<file path="src/rtl/audio_pwm_dac.sv">
// ============================================================================
// audio_pwm_dac : sample FIFO feeding a 1-bit PWM (or sigma-delta) audio DAC.
// Optional macro AUDIO_SIGMA_DELTA_EN swaps the PWM compare for a 1st-order
// sigma-delta modulator.  Rev 1.0
// ============================================================================
`default_nettype none

module audio_pwm_dac #(
    parameter int PWM_BITS   = 8,
    parameter int REPEAT     = 4,
    parameter int FIFO_DEPTH = 4
) (
    input  logic                          CLK,
    input  logic                          RST,
    input  logic                          enable,
    input  logic [15:0]                   in_data,
    input  logic                          in_valid,
    output logic                          in_ready,
    output logic                          pwm_out,
    output logic [$clog2(FIFO_DEPTH):0]   fifo_level,
    output logic                          underrun
);

    localparam int AW = $clog2(FIFO_DEPTH);
    localparam int RW = (REPEAT > 1) ? $clog2(REPEAT) : 1;
    localparam logic [PWM_BITS-1:0] CNT_MAX  = '1;
    localparam logic [RW-1:0]       REP_MAX  = RW'(REPEAT - 1);
    localparam logic [AW:0]         LVL_FULL = (AW + 1)'(FIFO_DEPTH);
    localparam logic [PWM_BITS-1:0] MIDSCALE = {1'b1, {(PWM_BITS - 1){1'b0}}};

    logic [PWM_BITS-1:0] mem_q [FIFO_DEPTH];
    logic [AW-1:0]       wr_ptr_q, wr_ptr_d, rd_ptr_q, rd_ptr_d;
    logic [AW:0]         level_q, level_d;
    logic [PWM_BITS-1:0] pwm_cnt_q, pwm_cnt_d;
    logic [RW-1:0]       rep_cnt_q, rep_cnt_d;
    logic [PWM_BITS-1:0] duty_q, duty_d;
    logic                underrun_q, underrun_d;

    logic                w_full, w_empty, w_push, w_load, w_pop;
    logic [15:0]         w_offset;
    logic [PWM_BITS-1:0] w_in_duty;
    logic                w_unused_lsbs;

    assign w_full  = (level_q == LVL_FULL);
    assign w_empty = (level_q == '0);
    assign w_push  = in_valid && !w_full;
    assign w_load  = enable && (pwm_cnt_q == CNT_MAX) && (rep_cnt_q == REP_MAX);
    // Pop decision uses pre-push occupancy, so a push landing on an empty
    // FIFO at the load point still counts as an underrun and stays queued.
    assign w_pop   = w_load && !w_empty;

    assign w_offset      = {~in_data[15], in_data[14:0]};
    assign w_in_duty     = w_offset[15 -: PWM_BITS];
    assign w_unused_lsbs = &{1'b0, in_data};

    always_comb begin
        wr_ptr_d   = w_push ? wr_ptr_q + AW'(1) : wr_ptr_q;
        rd_ptr_d   = w_pop  ? rd_ptr_q + AW'(1) : rd_ptr_q;
        level_d    = level_q;
        case ({w_push, w_pop})
            2'b10:   level_d = level_q + (AW + 1)'(1);
            2'b01:   level_d = level_q - (AW + 1)'(1);
            default: level_d = level_q;
        endcase
        pwm_cnt_d  = enable ? pwm_cnt_q + PWM_BITS'(1) : '0;
        rep_cnt_d  = rep_cnt_q;
        if (!enable)
            rep_cnt_d = '0;
        else if (pwm_cnt_q == CNT_MAX)
            rep_cnt_d = (rep_cnt_q == REP_MAX) ? '0 : rep_cnt_q + RW'(1);
        duty_d     = w_pop ? mem_q[rd_ptr_q] : duty_q;
        underrun_d = underrun_q | (w_load && w_empty);
    end

    always_ff @(posedge CLK) begin
        if (RST) begin
            wr_ptr_q   <= '0;
            rd_ptr_q   <= '0;
            level_q    <= '0;
            pwm_cnt_q  <= '0;
            rep_cnt_q  <= '0;
            duty_q     <= MIDSCALE;
            underrun_q <= 1'b0;
        end else begin
            wr_ptr_q   <= wr_ptr_d;
            rd_ptr_q   <= rd_ptr_d;
            level_q    <= level_d;
            pwm_cnt_q  <= pwm_cnt_d;
            rep_cnt_q  <= rep_cnt_d;
            duty_q     <= duty_d;
            underrun_q <= underrun_d;
        end
    end

    always_ff @(posedge CLK) begin
        if (!RST && w_push)
            mem_q[wr_ptr_q] <= w_in_duty;
    end

`ifdef AUDIO_SIGMA_DELTA_EN
    // The accumulator MSB is the registered carry, so it drives the pin directly.
    logic [PWM_BITS:0] acc_q, acc_d;

    always_comb begin
        acc_d = enable ? ({1'b0, acc_q[PWM_BITS-1:0]} + {1'b0, duty_q}) : '0;
    end

    always_ff @(posedge CLK) begin
        if (RST)
            acc_q <= '0;
        else
            acc_q <= acc_d;
    end

    assign pwm_out = acc_q[PWM_BITS];
`else
    logic pwm_q, pwm_d;

    always_comb begin
        pwm_d = enable && (pwm_cnt_q < duty_q);
    end

    always_ff @(posedge CLK) begin
        if (RST)
            pwm_q <= 1'b0;
        else
            pwm_q <= pwm_d;
    end

    assign pwm_out = pwm_q;
`endif

    assign in_ready   = !w_full;
    assign fifo_level = level_q;
    assign underrun   = underrun_q;

endmodule

`default_nettype wire
</file>
<file path="config.mk">
export PLATFORM = ihp-sg13g2
export DESIGN_NAME = audio_pwm_dac
export DESIGN_NICKNAME = d
export VERILOG_FILES = /design/src/rtl/audio_pwm_dac.sv
export SDC_FILE = /design/constraint.sdc
export NUM_CORES = 1
export LEC_CHECK = 0
export BUFFER_PORTS_ARGS = -buffer_cell sg13g2_buf_2
export CAP_MARGIN = 5
export CORE_MARGIN = 20
export CORE_UTILIZATION = 30
export DETAILED_ROUTE_END_ITERATION = 10
export PLACE_DENSITY = 0.47
export SETUP_SLACK_MARGIN = 0.15
export SLEW_MARGIN = 10
export SYNTH_ARGS = -nofsm -noshare
export SYNTH_HDL_FRONTEND = slang
export SYNTH_SLANG_ARGS = --single-unit
</file>
<file path="constraint.sdc">
create_clock -name CLK -period 2.3 [get_ports CLK]
set_input_delay 0.115 -clock CLK [delete_from_list [all_inputs] [get_ports CLK]]
set_output_delay 0.115 -clock CLK [all_outputs]
set_load 0.01 [all_outputs]
</file>
# After elaboration in Yosys (flattened, before gate mapping)
# Memories as Yosys holds them, arrays and structs flattened. A register that Yosys moved wholly into a read port is not among the register bits.
# Index checks and enable logic that the tools add are counted.
[classes] add_sub_neg=6 n_lt_le_gt_ge=1 n_eq_ne=5 muxes=4 bitwise=3 reduce_logical=13
[op_table] cell="8-bit by 1-bit adder with 8-bit output, second input constant" count=1
[op_table] cell="8-bit equality test, second input constant" count=1
[op_table] cell="8-bit less-than comparator" count=1
[op_table] cell="1-bit logical AND" count=7
[op_table] cell="2-bit by 1-bit adder with 2-bit output, second input constant" count=3
[op_table] cell="3-bit one-hot mux with 2 select lines" count=1
[op_table] cell="2-bit equality test, second input constant" count=2
[op_table] cell="3-bit by 1-bit adder with 3-bit output, second input constant" count=1
[op_table] cell="3-bit equality test, second input constant" count=1
[op_table] cell="1-bit logical NOT" count=3
[op_table] cell="3-bit logical NOT" count=1
[op_table] cell="3-bit by 1-bit subtractor with 3-bit output, second input constant" count=1
[op_table] cell="2-bit by 1-bit equality test with 1-bit output, second input constant" count=1
[op_table] cell="1-bit two-way mux" count=2
[op_table] cell="2-bit two-way mux" count=1
[op_table] cell="1-bit inverter" count=2
[op_table] cell="2-bit nonzero test" count=1
[op_table] cell="2-bit OR reduction" count=1
[op_table] cell="1-bit OR" count=1
[word_totals] register_bits=19 ram_bits=32 input_bits=20 output_inout_bits=6 word_cells=40 memories=1
[mem_list] name="mem_q" words=4 word_bits=8 rd=1 rd_ports_with_merged_regs=1 wr=1 line_no="31" rtl="logic [PWM_BITS-1:0] mem_q [FIFO_DEPTH];"

# Longest topological paths before layout
# Gate-level depths: netlist of run 1.
[logic_depth] depth_word=6 depth_mapped=7 depth_no_buf=5

# Worst setup path after synthesis of run 1
# No wires, ideal clock.
[synth_timing] path_type="register to register" startpoint="register level_q[0] (netlist: fifo_level[0])" endpoint="memory mem_q[0][0]" setup_time_ns=0.122 arrival_time_ns=1.084 t_required_ns=2.178 slack_ns=1.094 path_stages_with_launch=7 n_path_buf=1 synth_period_minus_slack_ns=1.206 cell_sequence="dfrbpq_1 buf_2 nor2_1 nand2_1 nand2_1 nor4_2 mux2_1"
[synth_between] elab_chain_len=6
[synth_rtl] element="start, declared" line_no="33" rtl="logic [AW:0] level_q, level_d;"
[synth_rtl] element="start signal, assigned" line_no="87" rtl="level_q <= level_d;"
[synth_rtl] element="3-bit equality test" line_no="44" rtl="assign w_full = (level_q == LVL_FULL);"
[synth_rtl] element="1-bit logical NOT"
[synth_rtl] element="via in_ready" line_no="18" rtl="output logic in_ready,"
[synth_rtl] element="1-bit logical AND" line_no="46" rtl="assign w_push = in_valid && !w_full;"
[synth_rtl] element="1-bit logical AND" line_no="96" rtl="if (!RST && w_push)"
[synth_rtl] element="1-bit two-way mux" line_no="96"
[synth_rtl] element="1-bit two-way mux (implied by the code)" line_no="97" rtl="mem_q[wr_ptr_q] <= w_in_duty;"
[synth_rtl] element="end, declared" line_no="31"
# The timed path passes the listed nets, and every way through them passes these cells.

# Worst setup path after layout of run 1
[layout_timing] startpoint="register pwm_cnt_q[1]" endpoint="register rd_ptr_q[1]"
[layout_between] elab_chain_len=4
[layout_rtl] element="start, declared" line_no="34" rtl="logic [PWM_BITS-1:0] pwm_cnt_q, pwm_cnt_d;"
[layout_rtl] element="start signal, assigned" line_no="88" rtl="pwm_cnt_q <= pwm_cnt_d;"
[layout_rtl] element="8-bit equality test" line_no="47" rtl="assign w_load = enable && (pwm_cnt_q == CNT_MAX) && (rep_cnt_q == REP_MAX);"
[layout_rtl] element="1-bit logical AND (2 in a row)" line_no="47"
[layout_rtl] element="1-bit logical AND" line_no="50" rtl="assign w_pop = w_load && !w_empty;"
[layout_rtl] element="end signal, assigned" line_no="86" rtl="rd_ptr_q <= rd_ptr_d;"
[layout_rtl] element="end, declared" line_no="32" rtl="logic [AW-1:0] wr_ptr_q, wr_ptr_d, rd_ptr_q, rd_ptr_d;"
# No other way between the ends.
# A chain may end at the register's enable or synchronous reset.

==> metrics, run 1 <==
drt first-iter violations 104; Wirelength per Cell 22.6 um; setup total negative slack 0 ns; number of routed nets with antenna violations 0; final period demand of the worst path 1.44 ns; Setup crit start kind register; final core occ 38.7%; max-slew violations 0; Synth-to-Final Area Change 23.0%; largest area contributor in the synthesized netlist sg13g2_dfrbpq_1; wire length of the first global-routing pass 12,900 um; largest vdd supply drop 3020 uV; worst endpoint required time 2.51 ns; Crit Reg-Reg Endpoint rd_ptr_q[1]$_SDFFE_PP0P_; share of the clock period used by the worst path after layout 62.7%; global placement routability congestion 0.480; origin of the worst setup path pwm_cnt_q[1]$_SDFF_PP0_; horizontal extent of the die 170 um; Arrival @ worst endpoint 1.65 ns; Avg Inst Size Synth 21.4 um2; boundary pin count 26; number of optimization iterations in the first detailed-route pass 4; total number of nets in the final design 365; setup repair after global routing missed its margin no; starting density of the core 31.4%; standard-cell row count 33; post-route cell area 6250 um2; worst hold path startpoint in_valid; depth of the worst register-to-register path 6; status finished with violations; detailed-route vias per instance 5.34; post-detailed-placement cell area 5670 um2; Skew-Pair Late Insertion Delay 0.33 ns; largest cells by area after synthesis sg13g2_dfrbpq_1 57%, sg13g2_mux2_1 11%, sg13g2_mux4_1 6.0%; reg-to-reg startpoint pwm_cnt_q[1]$_SDFF_PP0_; detailed-route wire length 7850 um; Final Hold Vio Count 0; Maximum Capacitance Violations 0; hold endpoint fifo_level[1]$_SDFFE_PP0P_; number of buffers created by CTS 17; classification of the worst setup path reg -> reg; area of the core region 16,200 um2; clk_skew 0.00412 ns; post-route worst setup slack 0.858 ns; Tightest Hold Check Type in -> reg; Setup Viol. Count Final 0; total grt overflow 0; I/O Buffers 17; Layout fillers 1,006; GRT Util Overall 4.10%; Cell Pwr Density 432 nW/um2; Die Y-Extent 170 um; Max Freq 0.693 GHz; TritonCTS clock tree built; endpoint type of the worst setup path register; post-CTS setup buffers 0; area occupied by multi-input gates 2080 um2; crit-path max FO 8; violated checks fanout limit; number of diodes added for antenna fixing 0; pin count of the biggest net entering global routing 17; number of instances on the worst hold path 4; buffer cell driving the clock tree root sg13g2_buf_4; number of instances resized during post-cts repair 0; number of max-fanout violations in the final report 1; worst relative slew slack 85.2%; number of unique standard cell types used by synthesis 26; vias in the first global route 2,079; post-synth top area share 56.9%; clock-pin slew on the worst setup and hold paths 0.03 ns; cell count after synthesis 238; Seq. cell area 2890 um2; sum of net half-perimeters after detailed placement 5530 um; sequential cell area fraction in the yosys report 56.9%; total die area 29,000 um2; Max clock buf depth 2; CTS H-Tree Depth 4; Yosys Warn Count 1; reg2reg setup slack 0.86 ns; DP Worst Slack 0.818 ns; number of vias in the routed layout 1,857; combined area of all synthesized cells 5080 um2; fraction of final layout cells with drive strength greater than 1 11.2%; leakage power 0.647 uW; initial antenna violation count 0; pin slew with the least headroom to its limit 0.370 ns; well tap count 0; DRC errors left 0; #FFs+latches synth 59; Sinks on Clock Net 59
-- cell type report --
type,instances,share of cell area [%]
Clock buffer,17,6.27
Clock inverter,5,0.435
Inverter,8,0.696
Multi-Input combinational cell,162,33.2
Sequential cell,59,46.2
Tie cell,59,6.85
Timing Repair Buffer,38,6.35
-- flip-flops by register name, indices dropped and copies added (netlist names) --
register	flops
mem_q	32
fifo_level	3
underrun	1
rd_ptr_q	2
duty_q	8
rep_cnt_q	2
pwm_out	1
pwm_cnt_q	8
wr_ptr_q	2
-- power breakdown --
part / total (uW) / switching (uW) / internal [uW]
sequential: 1670 / 59.0 / 1610
combinational: 200 / 67.2 / 133
clock: 831 / 301 / 529
-- Yosys cell counts, drive strengths merged --
cell type,count
dfrbpq,59
mux2,32
nand2,29
nor2,21
a21oi,13
buf,8
inv,8
mux4,8
xnor2,8
nand2b,7
xor2,7
nand3,6
nor2b,6
nor4,6
nand4,4
nor3,4
a221oi,3
o21ai,3
and4,2
or2,2
a21o,1
tiehi,1
-- layout by cell type (no fill, tap or decap), types with 8 or more instances in the layout --
| master | instances |
|---|---|
| sg13g2_xnor2_1 | 8 |
| sg13g2_buf_1 | 11 |
| sg13g2_nand2_1 | 28 |
| sg13g2_dfrbpq_1 | 59 |
| sg13g2_inv_1 | 13 |
| sg13g2_mux4_1 | 8 |
| sg13g2_buf_2 | 17 |
| sg13g2_dlygate4sd3_1 | 10 |
| sg13g2_tiehi | 59 |
| sg13g2_mux2_1 | 32 |
| sg13g2_buf_8 | 16 |
| sg13g2_nor2_1 | 21 |
| sg13g2_a21oi_1 | 13 |
-- worst max-delay path, stage by stage (launching register included) --
cell and delay [ns]:
sg13g2_dfrbpq_1 0.25, sg13g2_nand4_1 0.33, sg13g2_nor4_2 0.26, sg13g2_buf_1 0.23, sg13g2_nand2_2 0.09, sg13g2_xor2_1 0.11, sg13g2_nor2_1 0.06
-- timing repair --
item	4_1_cts	5_1_grt
hold endpoints to repair	32	0
setup endpoints to repair	0	0
hold buffers	10	0
-- cell families after synthesis --
logic type	Yosys count	share of synthesized area, %
xor+xnor	15	4.28
buf+inv	16	2.18
mux	40	17.4
simple gates	87	15.2
compound gates	20	3.96
flops	59	56.9
other cells	1	0.143
-- worst max path at each step --
stage / end / slack [ns] / cells past startpoint
after floorplan: mem_q[0][0]$_DFFE_PP_ / 1.09 / 6
after global placement: rd_ptr_q[1]$_SDFFE_PP0P_ / 0.85 / 6
after detailed placement: rd_ptr_q[1]$_SDFFE_PP0P_ / 0.82 / 6
after CTS: rd_ptr_q[1]$_SDFFE_PP0P_ / 0.81 / 6
after global routing: duty_q[7]$_SDFFE_PP1P_ / 0.73 / 6
final: rd_ptr_q[1]$_SDFFE_PP0P_ / 0.86 / 6
-- metal layers --
layer   up-vias  GRT usage, %  wire, um
Metal1     1044             -         -
Metal2      811          9.82      4290
Metal3        2          6.89      3540
Metal4        0             0        18
Metal5        -             0         0
-- per-stage QoR --
stage	std cells	power (uW)	hold slack, ns
after global routing	348	2810	0.0923
after CTS	348	2730	0.0965
after floorplan	296	1820	0.196
after global placement	316	1870	0.276
after detailed placement	316	1880	0.277
final	348	2700	0.119
Power figures use the tool's default switching activity.
==> run 2, diff against run 1 <==
--- a/config.mk
+++ b/config.mk
@@ -5,6 +5,7 @@
 export SDC_FILE = /design/constraint.sdc
 export NUM_CORES = 1
 export LEC_CHECK = 0
+export ABC_AREA = 1
 export BUFFER_PORTS_ARGS = -buffer_cell sg13g2_buf_2
 export CAP_MARGIN = 5
 export CORE_MARGIN = 20
==> constraint.sdc (replaced) <==
create_clock -name CLK -period 1.4 [get_ports CLK]
set_input_delay 0.07 -clock CLK [delete_from_list [all_inputs] [get_ports CLK]]
set_output_delay 0.07 -clock CLK [all_outputs]
set_load 0.01 [all_outputs]
==> run 2 against run 1 <==
  * The flow still finishes with violations (fanout limit)
  * Combinational power grew 53%
  * Synthesized cell count grew 33%
  * Critical path depth grew 3
  * Via count grew 21%
  * Worst setup slack lost 0.65 ns
  * Wire length grew 7.4%
  * Cell area grew 5.5%
  * Largest cell class unchanged
  * Largest power group unchanged
  * Highest routed layer unchanged
==> metrics, run 2 <==
commonest cells in the netlist 59 x sg13g2_dfrbpq_1, 55 x sg13g2_o21ai_1, 51 x sg13g2_nand2_1, 39 x sg13g2_inv_1, 29 x sg13g2_a21oi_1; Die Y-Extent 170 um; pin slew with the least headroom to its limit 0.207 ns; leading registers by flop count mem_q: 32 flops, duty_q: 8 flops, pwm_cnt_q: 8 flops; worst endpoint required time 1.60 ns; clock-pin slew on the worst setup and hold paths 0.03 ns; total number of nets in the final design 475; #FFs+latches synth 59; Top reg by flops mem_q; setup total negative slack 0 ns; final core occ 40.8%; cell count after synthesis 316; TritonCTS clock tree built; CTS H-Tree Depth 4; Final Hold Vio Count 0; Synth-to-Final Area Change 30.4%; share of the clock period used by the worst path after layout 85.2%; buffer cell driving the clock tree root sg13g2_buf_4; final period demand of the worst path 1.19 ns; number of vias in the routed layout 2,251; max FFs per register 32; vias in the first global route 2,410; largest area contributor in the synthesized netlist sg13g2_dfrbpq_1; setup repair after global routing missed its margin yes; classification of the worst setup path reg -> reg; drt first-iter violations 58; wire length of the first global-routing pass 14,000 um; pin count of the biggest net entering global routing 17; horizontal extent of the die 170 um; Skew-Pair Late Insertion Delay 0.33 ns; sum of net half-perimeters after detailed placement 6120 um; Arrival @ worst endpoint 1.40 ns; leakage power 0.625 uW; endpoint type of the worst setup path register; largest vdd supply drop 4950 uV; GRT Util Overall 4.38%; standard-cell row count 33; boundary pin count 26; number of optimization iterations in the first detailed-route pass 4; total die area 28,900 um2; number of max-fanout violations in the final report 1; most frequent standard cell in the layout excluding fill and tap cells sg13g2_tiehi; clk_skew 0.00402 ns; sequential cell area fraction in the yosys report 57.1%; number of routed nets with antenna violations 0; crit-path max FO 8; detailed-route wire length 8430 um; Cell Pwr Density 658 nW/um2; status finished with violations; area of the core region 16,200 um2; total grt overflow 0; Max clock buf depth 2; number of unique standard cell types used by synthesis 23; Avg Inst Size Synth 16.0 um2; starting density of the core 31.3%; commonest cells after routing, fill and taps aside 59 x sg13g2_tiehi, 55 x sg13g2_o21ai_1, 55 x sg13g2_dfrbpq_1, 47 x sg13g2_nand2_1, 43 x sg13g2_inv_1; Hold WS 0.275 ns; Maximum Capacitance Violations 0; Setup crit start kind register; fraction of final layout cells with drive strength greater than 1 15.5%; well tap count 0; violated checks fanout limit; Sinks on Clock Net 59; Setup Viol. Count Final 0; number of diodes added for antenna fixing 0; Max Freq 0.839 GHz; Wirelength per Cell 18.4 um; Tightest Hold Check Type in -> reg; sum of internal, switching and leakage power 4340 uW; worst relative slew slack 91.7%; Yosys Warn Count 1; combined area of all synthesized cells 5060 um2; most used flip-flop cell after synthesis sg13g2_dfrbpq_1; initial antenna violation count 0; max-slew violations 0; detailed-route vias per instance 4.91; DRC errors left 0; leading cell type by number of instances after synthesis sg13g2_dfrbpq_1; global placement routability congestion 0.471; largest cells by area after synthesis sg13g2_dfrbpq_1 57%, sg13g2_o21ai_1 9.9%, sg13g2_nand2_1 7.3%; post-synth top area share 57.1%; number of buffers created by CTS 17; I/O Buffers 17
[run 2: per-layer routing]
layer	up-vias	GRT usage (%)	wire length [um]	part of all wire, %
Metal1	1320	-	-	-
Metal2	920	10.6	4610	55
Metal3	11	7.30	3790	45
Metal4	0	0	36	0.43
Metal5	-	0	0	0
[run 2: through the flow]
step	instance area (um2)	worst slack (ns)	cells
2_1_floorplan	5480	0.174	374
3_3_place_gp	5770	0.0919	407
3_5_place_dp	5770	0.0942	407
4_1_cts	6460	0.127	448
5_1_grt	6600	0.100	458
6_report	6600	0.208	458
[run 2: cell type report]
type | count | area, um2
multi-input combinational | 202 | 1850
sequential | 59 | 2900
clock inverter | 5 | 27.2
fill | 1034 | 9570
clock buffer | 17 | 392
timing repair buffer | 75 | 766
tie | 59 | 428
inverter | 41 | 236
[run 2: cell families after synthesis]
logic type	share of synthesized area, %
compound gates	16.7
mux	2.51
other cells	0.143
simple gates	16.6
buf+inv	6.89
flops	57.1
[run 2: power by group]
part / internal [uW] / switching, uW
clock network: 870 / 489
logic: 144 / 162
registers: 2600 / 77.7
[run 2: worst paths after layout]
check,endpoint,startpoint,cells past startpoint,slack (ns)
worst min-delay path,mem_q[3][7]$_DFFE_PP_,in_data[15],3,0.28
worst min register to register,mem_q[0][1]$_DFFE_PP_,mem_q[0][1]$_DFFE_PP_,2,0.29
worst max register to register,duty_q[4]$_SDFFE_PP0P_,pwm_cnt_q[2]$_SDFF_PP0_,9,0.21
worst max-delay path,duty_q[4]$_SDFFE_PP0P_,pwm_cnt_q[2]$_SDFF_PP0_,9,0.21
[run 2: worst max-delay path, cell delays in order (launching register included)]
cell             delay, ns
sg13g2_dfrbpq_2       0.20
sg13g2_inv_4          0.03
sg13g2_nor3_2         0.10
sg13g2_nand4_1        0.17
sg13g2_nor3_2         0.15
sg13g2_nand2_2        0.13
sg13g2_inv_4          0.07
sg13g2_buf_8          0.09
sg13g2_o21ai_1        0.06
sg13g2_a21oi_1        0.07
[run 2: what timing repair did]
item | in CTS | in global routing
hold endpoints to repair | 38 | 1
hold buffers | 10 | 1
setup buffers | 9 | 9
pin swaps | 6 | 8
resized for setup | 9 | 10
setup endpoints to repair | 25 | 45
==> run 3, diff against run 2 <==
--- a/config.mk
+++ b/config.mk
@@ -11,9 +11,9 @@
 export CORE_MARGIN = 20
 export CORE_UTILIZATION = 30
 export DETAILED_ROUTE_END_ITERATION = 10
-export PLACE_DENSITY = 0.47
+export PLACE_DENSITY = 0.48
 export SETUP_SLACK_MARGIN = 0.15
-export SLEW_MARGIN = 10
+export SLEW_MARGIN = 25
 export SYNTH_ARGS = -nofsm -noshare
 export SYNTH_HDL_FRONTEND = slang
 export SYNTH_SLANG_ARGS = --single-unit
==> constraint.sdc (replaced) <==
create_clock -name CLK -period 0.95 [get_ports CLK]
set_input_delay 0.0475 -clock CLK [delete_from_list [all_inputs] [get_ports CLK]]
set_output_delay 0.0475 -clock CLK [all_outputs]
set_load 0.01 [all_outputs]
==> run 3 against run 2 <==
  * The flow finishes with violations (fanout limit, setup timing)
  * Non-clock buffer count grew 27
  * Clock skew rose by 0.0088 ns
  * Clock-buffer cell count rose by 10
  * Worst setup slack worse by 0.46 ns
  * Sequential power up 48%
  * Critical endpoint is now fifo_level[2]$_SDFFE_PP0P_
==> metrics, run 3 (synthesized netlist as in run 2, its figures left out) <==
post-route worst setup slack -0.256 ns; crit-path max FO 5; final period demand of the worst path 1.21 ns; max FFs per register 32; Max clock buf depth 2; endpoint type of the worst setup path register; well tap count 0; Maximum Capacitance Violations 0; area of the core region 16,200 um2; worst relative slew slack 91.6%; worst endpoint required time 1.18 ns; pin count of the biggest net entering global routing 17; vias in the first global route 2,608; Sinks on Clock Net 59; CTS H-Tree Depth 4; Metal3 demand-to-capacity share in global routing 7.50%; I/O Buffers 17; drt first-iter violations 117; number of diodes added for antenna fixing 0; detailed-route vias per instance 4.85; commonest cells after routing, fill and taps aside 59 x sg13g2_tiehi, 55 x sg13g2_o21ai_1, 54 x sg13g2_dfrbpq_1, 50 x sg13g2_buf_1, 41 x sg13g2_nand2_1; most frequent standard cell in the layout excluding fill and tap cells sg13g2_tiehi; Setup Viol. Count Final 24; violated checks fanout limit, setup timing; boundary pin count 26; number of buffers created by CTS 17; share of the clock period used by the worst path after layout 127%; sum of internal, switching and leakage power 6650 uW; Setup crit start kind register; buffer cell driving the clock tree root sg13g2_buf_4; DRC errors left 0; global routing usage on Metal4 0%; clk_skew 0.0129 ns; Skew-Pair Late Insertion Delay 0.34 ns; classification of the worst setup path reg -> reg; clock-pin slew on the worst setup and hold paths 0.03 ns; final core occ 45.2%; Cells after DPL 436; number of routed nets with antenna violations 0; fraction of final layout cells with drive strength greater than 1 23.6%; TritonCTS clock tree built; pin slew with the least headroom to its limit 0.211 ns; Die Y-Extent 170 um; detailed-route wire length 8710 um; leakage power 0.596 uW; standard-cell row count 33; leading registers by flop count mem_q: 32 flops, duty_q: 8 flops, pwm_cnt_q: 8 flops; total grt overflow 0; reg2reg setup slack -0.26 ns; largest vdd supply drop 6560 uV; starting density of the core 31.3%; Arrival @ worst endpoint 1.43 ns; number of optimization iterations in the first detailed-route pass 4; max-slew violations 0; number of vias in the routed layout 2,399; Tightest Hold Check Type in -> reg; Cell Pwr Density 911 nW/um2; initial antenna violation count 0; Final Hold Vio Count 0; global-route layer with the greatest usage Metal2; number of max-fanout violations in the final report 1; Metal2 layer usage reported by global route 10.7%; Synth-to-Final Area Change 44.3%; setup repair after global routing missed its margin yes; wire length of the first global-routing pass 14,400 um; sum of net half-perimeters after detailed placement 6170 um; global placement routability congestion 0.474; total number of nets in the final design 502; GRT Util Overall 4.45%; total die area 28,900 um2; post-route cell area 7300 um2; status finished with violations; Max Freq 0.829 GHz; post-detailed-placement cell area 6150 um2; Wirelength per Cell 17.6 um; horizontal extent of the die 170 um; number of cells in the finished layout apart from fillers 495; Top reg by flops mem_q
## run 3: changes by cell type in the layout (fill, tap and decap cells not counted), moves of 6 or more
cell,before,now
sg13g2_buf_1,34,50
sg13g2_buf_2,21,31
sg13g2_buf_8,18,30
sg13g2_nand2_1,47,41
sg13g2_nand2_2,8,14
sg13g2_nor3_1,11,4
sg13g2_nor3_2,3,10
## run 3: timing repair
action | in CTS | in global routing
endpoints found under the setup margin | 55 | 59
hold buffers | 10 | 0
pin swaps | 8 | 14
hold endpoints to repair | 39 | 0
setup buffers | 9 | 8
gates resized for setup | 20 | 39
## run 3: worst max-delay path: stages (launching register included)
cell and delay (ns):
sg13g2_dfrbpq_2 0.19, sg13g2_nand2_2 0.06, sg13g2_nor3_2 0.09, sg13g2_nand4_1 0.17
sg13g2_nor3_2 0.14, sg13g2_buf_1 0.11, sg13g2_nand3_1 0.07, sg13g2_buf_4 0.10
sg13g2_nand2_2 0.04, sg13g2_nand2_1 0.06, sg13g2_nor2_2 0.05, sg13g2_nor2_1 0.03
## run 3: worst paths after layout
| path | start | end | depth (start not counted) |
|---|---|---|---|
| max | pwm_cnt_q[1]$_SDFF_PP0_ | fifo_level[2]$_SDFFE_PP0P_ | 11 |
| min | RST | fifo_level[2]$_SDFFE_PP0P_ | 5 |
| max reg2reg | pwm_cnt_q[1]$_SDFF_PP0_ | fifo_level[2]$_SDFFE_PP0P_ | 11 |
| min reg2reg | mem_q[3][7]$_DFFE_PP_ | mem_q[3][7]$_DFFE_PP_ | 2 |
## run 3: through the flow
stage	hold WS (ns)	setup slack [ns]	setup TNS, ns
2_1_floorplan	0.100	-0.257	-2.73
3_3_place_gp	0.225	-0.209	-3.45
3_5_place_dp	0.232	-0.232	-3.75
4_1_cts	0.0337	-0.256	-3.46
5_1_grt	0.100	-0.363	-6.71
6_report	0.0748	-0.256	-3.40
## run 3: metal layers
metal	vias up	wire, um	part of all wire, %
Metal1	1379	-	-
Metal4	0	71	0.81
Metal2	1007	4790	55
Metal3	13	3850	44
Metal5	-	0	0
## run 3: final cells by class
class | instances | area (um2)
fill | 997 | 8870
tie | 59 | 428
multi-input combinational | 202 | 1950
timing repair buffer | 102 | 1290
sequential | 59 | 2900
clock inverter | 5 | 27.2
clock buffer | 27 | 464
inverter | 41 | 238
## run 3: power by group
group          switching [uW]  total (uW)  internal (uW)
clock network             771        2170           1400
logic                     262         537            275
registers                 113        3940           3830
